$ cat config.mk
export PLATFORM = asap7
export DESIGN_NAME = ch1_envelope
export DESIGN_NICKNAME = d
export VERILOG_FILES = /design/src/rtl/apu_pkg.sv /design/src/rtl/ch1_envelope.sv
export SDC_FILE = /design/constraint.sdc
export NUM_CORES = 1
export LEC_CHECK = 0
export ABC_CLOCK_PERIOD_IN_PS = 170
export BUFFER_PORTS_ARGS = -buffer_cell BUFx2_ASAP7_75t_R
export CORE_AREA = 1 1 5.5 5.7
export CORNER = BC
export DETAILED_ROUTE_END_ITERATION = 8
export DIE_AREA = 0 0 6.5 6.7
export HOLD_SLACK_MARGIN = 15.0
export PLACE_DENSITY_LB_ADDON = 0.08
export RECOVER_POWER = 25
export SYNTH_ARGS = -nofsm -noshare
export SYNTH_HDL_FRONTEND = slang
export SYNTH_SLANG_ARGS = --single-unit
export TNS_END_PERCENT = 20
$ cat constraint.sdc
# times in ps, capacitances in fF
create_clock -name dyfa_1mhz -period 170 [get_ports dyfa_1mhz]
set_input_delay 17 -clock dyfa_1mhz [delete_from_list [all_inputs] [get_ports dyfa_1mhz]]
set_output_delay 17 -clock dyfa_1mhz [all_outputs]
set_load 1 [all_outputs]
$ cat src/rtl/apu_pkg.sv
`default_nettype none
// ============================================================================
// Module   : apu_pkg
// Brief    : NR12 field layout and envelope types shared by the APU envelopes.
// Revision : 1.0
// ============================================================================
package apu_pkg;

  localparam int NR12_VOL_MSB = 7;
  localparam int NR12_VOL_LSB = 4;
  localparam int NR12_DIR     = 3;
  localparam int NR12_PER_MSB = 2;

  localparam int VOL_MAX = 15;

  typedef enum logic {
    ENV_DOWN = 1'b0,
    ENV_UP   = 1'b1
  } env_dir_t;

endpackage : apu_pkg
`default_nettype wire

$ cat src/rtl/ch1_envelope.sv
`default_nettype none
// ============================================================================
// Module   : ch1_envelope
// Brief    : NR12-driven volume envelope (reused for channels 2 and 4).
// Revision : 1.0
// ============================================================================
module ch1_envelope
  import apu_pkg::*;
#(
  parameter int VOL_W = 4,
  parameter int PER_W = 3
) (
  input  logic             dyfa_1mhz,
  input  logic             napu_reset,
  input  logic             ch1_restart,
  input  logic             env_tick,
  input  logic [7:0]       ff12_d,
  output logic [VOL_W-1:0] ch1_env_vol,
  output logic             ch1_dac_en,
  output logic             ch1_env_done
);

  localparam logic [VOL_W-1:0] c_vol_max  = VOL_W'(VOL_MAX);
  localparam logic [VOL_W-1:0] c_vol_zero = '0;
  localparam logic [PER_W-1:0] c_per_one  = PER_W'(1);
  localparam logic [PER_W-1:0] c_per_zero = '0;

  logic [VOL_W-1:0] r_vol;
  logic [PER_W-1:0] r_per_cnt;
  logic             r_done;

  logic [VOL_W-1:0] w_init_vol;
  logic [PER_W-1:0] w_period;
  env_dir_t         w_dir;
  logic [VOL_W-1:0] w_step_vol;
  logic             w_step_done;
  logic             w_run;

  assign w_init_vol = ff12_d[NR12_VOL_MSB -: VOL_W];
  assign w_period   = ff12_d[NR12_PER_MSB -: PER_W];
  assign w_dir      = env_dir_t'(ff12_d[NR12_DIR]);

  // A zero period freezes the envelope entirely, even the period counter.
  assign w_run = env_tick && (w_period != c_per_zero) && !r_done;

  // Saturating volume step; hitting a rail latches done instead of wrapping.
  always_comb begin
    w_step_vol  = r_vol;
    w_step_done = 1'b0;
    if (w_dir == ENV_UP) begin
      if (r_vol < c_vol_max) w_step_vol = r_vol + VOL_W'(1);
      else                   w_step_done = 1'b1;
    end else begin
      if (r_vol > c_vol_zero) w_step_vol = r_vol - VOL_W'(1);
      else                    w_step_done = 1'b1;
    end
  end

  always_ff @(posedge dyfa_1mhz or negedge napu_reset) begin
    if (!napu_reset) begin
      r_vol     <= '0;
      r_per_cnt <= '0;
      r_done    <= 1'b0;
    end else if (ch1_restart) begin
      r_vol     <= w_init_vol;
      r_per_cnt <= w_period;
      r_done    <= 1'b0;
    end else if (w_run) begin
      if (r_per_cnt > c_per_one) begin
        r_per_cnt <= r_per_cnt - c_per_one;
      end else begin
        r_per_cnt <= w_period;
        r_vol     <= w_step_vol;
        r_done    <= w_step_done;
      end
    end
  end

  assign ch1_env_vol  = r_vol;
  assign ch1_env_done = r_done;
  assign ch1_dac_en   = |ff12_d[NR12_VOL_MSB:NR12_DIR];

endmodule : ch1_envelope
`default_nettype wire

# Word level (Yosys, flattened, before mapping)
# Index checks and enable logic that the tools add are counted.
# W data, S select, Z words.
[totals]
register_bits = 8
input_bits = 12
out_inout_bits = 6
wordCells = 35
[classes]
add_sub_neg = 3
magnitude_cmp = 3
n_eq_ne = 2
mux = 15
reduce_logical = 9
[ops]
columns = ["cell", "n"]
rows = [
  ["$mux W4", 6],
  ["$mux W3", 3],
  ["$mux W1", 6],
  ["$reduce_bool A3 Y1", 2],
  ["$reduce_or A5 Y1", 1],
  ["$add A4 B1 Y4 const B", 1],
  ["$gt A4 B1 Y1 const B", 1],
  ["$lt A4 B4 Y1 const B", 1],
  ["$reduce_and A4 Y1", 1],
  ["$sub A4 B1 Y4 const B", 1],
  ["$gt A3 B1 Y1 const B", 1],
  ["$ne A3 B2 Y1 const B", 1],
  ["$sub A3 B1 Y3 const B", 1],
  ["$logic_and A1 B1 Y1", 2],
  ["$ne A2 B2 Y1 const B", 1],
  ["$reduce_and A2 Y1", 1],
  ["$reduce_bool A2 Y1", 1],
  ["$logic_not A1 Y1", 1],
]

# Longest topological paths before layout
# Gate-level depths: netlist (run 1).
[depth]
word_depth = 6
ltp_mapped = 6
depth_no_buf = 6

# Worst setup path after synthesis (run 1)
# OpenSTA, ideal clock, no wires.
[synth_path]
kind = "register to register"
startpoint = "reg r_vol[0], in the netlist ch1_env_vol[0]"
endpoint = "reg r_vol[3], in the netlist ch1_env_vol[3]"
setup_time_ps = 14.9
arrival_time_ps = 159.4
required_time_ps = 155.1
path_slack_ps = -4.2
stages_incl_launch_ff = 5
path_buffers = 0
synth_period_minus_slack_ps = 174.2
cell_sequence = "DFFASRHQNx1 -> INVx2 -> OR5x2 -> NAND3x2 -> AO32x2"
[synth_via]
elab_chain_len = 6
word_cells_on_any_way = 13
cone_classes = "add/sub (2); order compare (2); eq/ne (1); mux (6); reduce/logical (2)"
[synth_rtl]
columns = ["item", "line", "source"]
rows = [
  ["start, declared", "ch1_envelope.sv:28", "logic [VOL_W-1:0] r_vol;"],
  ["start signal, assigned", "ch1_envelope.sv:65", "r_vol <= w_init_vol;"],
  ["start signal, assigned", "ch1_envelope.sv:73", "r_vol <= w_step_vol;"],
  ["$sub A4 B1 Y4 or $add A4 B1 Y4 (tied branches)", "ch1_envelope.sv:54, ch1_envelope.sv:51", ""],
  ["$mux W4, on equally long branches", "ch1_envelope.sv:54, ch1_envelope.sv:51", ""],
  ["$mux W4", "ch1_envelope.sv:50", "if (w_dir == ENV_UP) begin"],
  ["$mux W4", "ch1_envelope.sv:69", "if (r_per_cnt > c_per_one) begin"],
  ["$mux W4", "ch1_envelope.sv:68", "end else if (w_run) begin"],
  ["$mux W4", "ch1_envelope.sv:64", "end else if (ch1_restart) begin"],
]
# Several ways; a longest one is shown, not always the timed one. The select of a mux whose other input is x is not followed.
# A chain may end at the register's enable or synchronous reset.

# Worst setup path in the final report (run 1)
# Ends and elaborated chain as after synthesis.

==> results of run 1 <==
==> kinds of logic after synthesis <==
group	share of synthesized area, %
buffers and inverters	6.03
adders and majority gates	2.28
AOI/OAI and AO/OA	23.8
xor gates and xnor gates	1.79
other	0.489
and+or+nand+nor	31.8
DFF	33.9
==> area by class of cell <==
type                            count  share of cell area, %
Clock buffer                        3                   1.70
Inverter                           10                   3.74
Sequential cell                     8                   23.6
Multi-Input combinational cell     48                   41.6
Tap cell                           34                   7.71
Timing Repair Buffer               31                   18.9
Tie cell                            8                   2.72
==> Yosys cell counts (all sizes together) <==
cell type,instances,area [sq um]
FA,1,0.204
NOR2,3,0.262
DFFASRHQN,8,3.03
INV,10,0.467
AO32,3,0.365
OR2,3,0.262
AND3,4,0.350
OAI22,1,0.146
NAND2,1,0.0875
XOR2,1,0.160
TIEHI,1,0.0437
OR4,1,0.102
AOI21,4,0.467
AND2,2,0.175
AO21,7,0.612
OR5,3,0.379
NAND3,2,0.452
OR3,3,0.262
BUF,1,0.0729
OA21,3,0.306
AO31,1,0.233
AND4,5,0.510
==> through the flow <==
step / setup slack [ps] / cells / util [%] / instance area [sq um] / setup TNS, ps
final: 0.102 / 142 / 63.3 / 12.9 / 0
after CTS: -0.845 / 140 / 62.3 / 12.7 / -0.845
after floorplan: -2.51 / 75 / - / 9.26 / -4.13
after global routing: -4.07 / 142 / 63.3 / 12.9 / -8.34
after detailed placement: -1.86 / 131 / 59.0 / 12.0 / -1.86
after global placement: 1.09 / 131 / 59.0 / 12.0 / 0
==> final timing paths <==
| check | startpoint | to | slack (ps) | depth (start not counted) |
|---|---|---|---|---|
| worst max-delay path | ch1_env_vol[0]$_DFFE_PN0P_ | ch1_env_vol[3]$_DFFE_PN0P_ | 0.1 | 4 |
| worst min-delay path | ff12_d[6] | ch1_env_vol[2]$_DFFE_PN0P_ | 17 | 4 |
| worst max register to register | ch1_env_vol[0]$_DFFE_PN0P_ | ch1_env_vol[3]$_DFFE_PN0P_ | 0.1 | 4 |
| worst min register to register | ch1_env_done$_DFFE_PN0P_ | ch1_env_done$_DFFE_PN0P_ | 57 | 2 |
| max in group asynchronous | napu_reset | ch1_env_vol[0]$_DFFE_PN0P_ | 137 | 4 |
| min in group asynchronous | napu_reset | ch1_env_vol[2]$_DFFE_PN0P_ | 21 | 4 |
==> routing by layer <==
metal,up-vias,part of all wire [%],GRT usage [%]
M5,0,3.6,3.38
M3,42,48,11.6
M7,-,0,0
M1,318,-,-
M4,8,9.4,1.75
M6,0,0,0
M2,408,38,12.3
==> sequential cells by signal (all words and copies together), names as in the netlist <==
register	count
r_per_cnt	3
ch1_env_vol	4
ch1_env_done	1
==> worst max-delay path: cells and delay by family, from the launching register on <==
kind            cells  cell delay (ps)
compound gates      1               23
buf+inv             1               13
simple gates        2               71
flops               1               48
==> what timing repair did <==
| action | in CTS | in global routing |
|---|---|---|
| endpoints found under the hold margin | 10 | 1 |
| gates resized for setup | 0 | 2 |
| setup buffers | 1 | 1 |
| setup endpoints to repair | 3 | 5 |
| hold buffers | 5 | 1 |
| pin swaps | 2 | 2 |
==> power breakdown <==
group | switching (uW) | total (uW) | internal, uW
clock network | 22.0 | 45.6 | 23.5
registers | 25.9 | 116 | 90.1
logic | 77.5 | 174 | 96.5
total | 125 | 336 | 210
==> out/metrics.yaml, run 1 <==
outcome: "finished, final reports clean"
final_common_cell: "BUFx2"
synth_area_sq_um: 8.95
initial_core_util_pct: 44.0
ys_ff_latch: 8
grt_overflow_total: 0
yosysWarnings: 1
drc: 0
cp_slowest_cell: "OR5x2"
cts_tree: "done"
grt_pass1_vias: 769
die_h_um: 6.70
fillers: 131
slew_violations: 0
seqCellArea_sq_um: 3.03
required_ps: 184
slew_headroom_pct: 86.1
grt_util_all_layers_pct: 5.91
grt_start_max_net_pins: 14
hold_viol: 0
routed-via-count: 776
insertedDiodeCount: 0
rsz0062_at_grt: "true"
port_buffers: 17
core_sq_um: 20.3
cap_violations: 0
cts_root_buf: "BUFx2"
syn2layout_area_growth_pct: 43.7
final_nets: 123
ant_nets: 0
cts_made_buffers: 3
yosysSeqAreaShare_pct: 33.9
m3_length_um: 92
syn_area_per_cell_sq_um: 0.132
avgViaCountPerCell: 5.46
setup.worst_path.end_class: "flop"
io_pins: 18
wl_m2_um: 73
place_congestion: 0.485
dp_hpwl_um: 158
routed-wl-m4_um: 18
clk_latency_ps: 27
h-tree-depth: 1
arrival_ps: 184
leakage_uw: 0.00669
hold_ws_ps: 16.6
die-area_sq_um: 43.6
final_cell_mix: "BUFx2 (26), DFFASRHQNx1 (8), TIEHIx1 (8), INVx1 (7), BUFx3 (7)"
crit_fanout: 5
num_rows: 17
start_kind: "flop"
crit_type: "flop to flop"
fmax_mhz: 5890
die_w_um: 6.50
setup_viol: 0
pwr_density_cell_mw_per_mm2: 26100
period_minus_slack_ps: 170
synthCells: 68
clkTransAtPathRegs_ps: 11
period_share_pct: 99.9
peakVddDrop_mv: 6.18
cts.path.max_buffers: 2
wirelength_um: 192
finClkSkew_ps: 1.30
grt_pass1_wl_um: 319
hold_class: "input pin to flop"
tightestPinTransition_ps: 44.3
worstPathCellList: "INVx2 > OR5x2 > NAND3x2 > AO32x2"
finalPower_uw: 336
cpPeakStageDelay_ps: 49
drive_gt1_share_pct: 48.1
first_pass_iters: 2
dr.first_iter.drc_count: 11
synth_cell_types: 26
multi_input_area_sq_um: 5.35
clock-sinks: 8
wire_per_inst_um: 1.35
No activity file was read; power rests on OpenSTA's default activity.
==> run 2, diff against run 1 <==
--- a/config.mk
+++ b/config.mk
@@ -5,7 +5,7 @@
 export SDC_FILE = /design/constraint.sdc
 export NUM_CORES = 1
 export LEC_CHECK = 0
-export ABC_CLOCK_PERIOD_IN_PS = 170
+export ABC_CLOCK_PERIOD_IN_PS = 145
 export BUFFER_PORTS_ARGS = -buffer_cell BUFx2_ASAP7_75t_R
 export CORE_AREA = 1 1 5.5 5.7
 export CORNER = BC
==> constraint.sdc (replaced) <==
# times in ps, capacitances in fF
create_clock -name dyfa_1mhz -period 145 [get_ports dyfa_1mhz]
set_input_delay 14.5 -clock dyfa_1mhz [delete_from_list [all_inputs] [get_ports dyfa_1mhz]]
set_output_delay 14.5 -clock dyfa_1mhz [all_outputs]
set_load 1 [all_outputs]
==> out/metrics.yaml, run 2 (synthesis results as in run 1) <==
outcome: "finished with violations"
violations: "negative setup slack"
initial_core_util_pct: 44.0
start_kind: "flop"
drive_gt1_share_pct: 52.9
avgViaCountPerCell: 5.60
fin_util_pct: 68.8
routed-via-count: 868
clkTransAtPathRegs_ps: 11
rsz0062_at_grt: "true"
final_area_sq_um: 14.0
crit_type: "flop to flop"
port_buffers: 17
num_rows: 17
hold_class: "input pin to flop"
core_sq_um: 20.3
insertedDiodeCount: 0
leakage_uw: 0.00775
required_ps: 159
ant_nets: 0
final_nets: 136
final_common_cell: "BUFx2"
finClkSkew_ps: 1.38
grt_overflow_total: 0
cp_slowest_cell: "DFFASRHQNx1"
cpLargestDelayFamily: "simple AND/OR/NAND/NOR gates"
cts_root_buf: "BUFx2"
pwr_density_cell_mw_per_mm2: 30500
largest_register_ffs: 4
period_minus_slack_ps: 167
setup_viol: 6
grt_start_max_net_pins: 11
crit_fanout: 5
die-area_sq_um: 43.6
fmax_mhz: 6000
grt_util_all_layers_pct: 6.46
fin_tns_setup_ps: -94.3
dp_hpwl_um: 156
period_share_pct: 115
path_buf_inv: 0
cpPeakStageDelay_ps: 50
place_congestion: 0.493
clock-sinks: 8
grt_pass1_vias: 838
pre_cts_ws_ps: -23.3
first_pass_iters: 4
peakVddDrop_mv: 7.19
tightestPinTransition_ps: 36.9
finalPower_uw: 427
dr.first_iter.drc_count: 11
io_pins: 18
setup_slack_ps: -21.8
die_h_um: 6.70
grt_pass1_wl_um: 353
slew_violations: 0
clk_latency_ps: 27
place_area_sq_um: 12.9
wirelength_um: 211
final_cell_mix: "BUFx2 (28), BUFx3 (17), INVx1 (8), DFFASRHQNx1 (8), TIEHIx1 (8)"
slew_headroom_pct: 88.5
worstPathCellList: "NAND2x1 > OR5x2 > NAND3x2 > AO32x2"
die_w_um: 6.50
setup.worst_path.end_class: "flop"
cts_made_buffers: 3
cts_tree: "done"
cap_violations: 0
wire_per_inst_um: 1.36
arrival_ps: 181
drc: 0
h-tree-depth: 1
cts.path.max_buffers: 2
syn2layout_area_growth_pct: 56.2
hold_viol: 0
[run 2: power by group]
group	total (uW)	internal (uW)	switching, uW
logic	242	137	105
clock network	54.7	27.7	27.0
registers	130	106	24.4
[run 2: path summary, 6_finish.rpt]
kind,startpoint,endpoint,slack (ps),cells after the start
max,ch1_env_vol[1]$_DFFE_PN0P_,ch1_env_vol[3]$_DFFE_PN0P_,-22,4
min,ff12_d[5],ch1_env_vol[1]$_DFFE_PN0P_,17,3
max reg2reg,ch1_env_vol[1]$_DFFE_PN0P_,ch1_env_vol[3]$_DFFE_PN0P_,-22,4
min reg2reg,ch1_env_done$_DFFE_PN0P_,ch1_env_done$_DFFE_PN0P_,58,2
max in group asynchronous,napu_reset,ch1_env_vol[0]$_DFFE_PN0P_,115,4
min in group asynchronous,napu_reset,ch1_env_vol[2]$_DFFE_PN0P_,18,4
[run 2: final cells by class]
class	count	area, sq um
Inverter	10	0.467
Tap cell	34	0.991
Sequential cell	8	3.03
Fill cell	127	6.34
Tie cell	8	0.350
Multi-Input combinational cell	48	5.35
Clock buffer	3	0.219
Timing Repair Buffer	44	3.57
[run 2: worst register-to-register path: stages (launching register included)]
cell and delay (ps):
DFFASRHQNx1 50, NAND2x1 12, OR5x2 49, NAND3x2 20
AO32x2 23
[run 2: per-stage QoR]
stage,instances,hold slack (ps)
after global routing,155,16.4
final,155,16.8
after CTS,155,16.0
after floorplan,75,-2.40
after global placement,141,19.6
after detailed placement,141,19.5
[run 2: layer usage]
layer	track usage (%)	vias up	routed length, um
M7	0	-	0
M2	12.6	456	75
M3	13.8	56	102
M1	-	344	-
M4	2.53	12	26
M6	0	0	0
M5	2.46	0	7
[run 2: repair_timing]
item                                   in CTS  in global routing
pin swaps                                   7                  2
setup endpoints to repair                   6                  6
setup buffers                               3                  0
hold buffers                                8                  0
endpoints found under the hold margin      11                  0
resized for setup                           2                  0
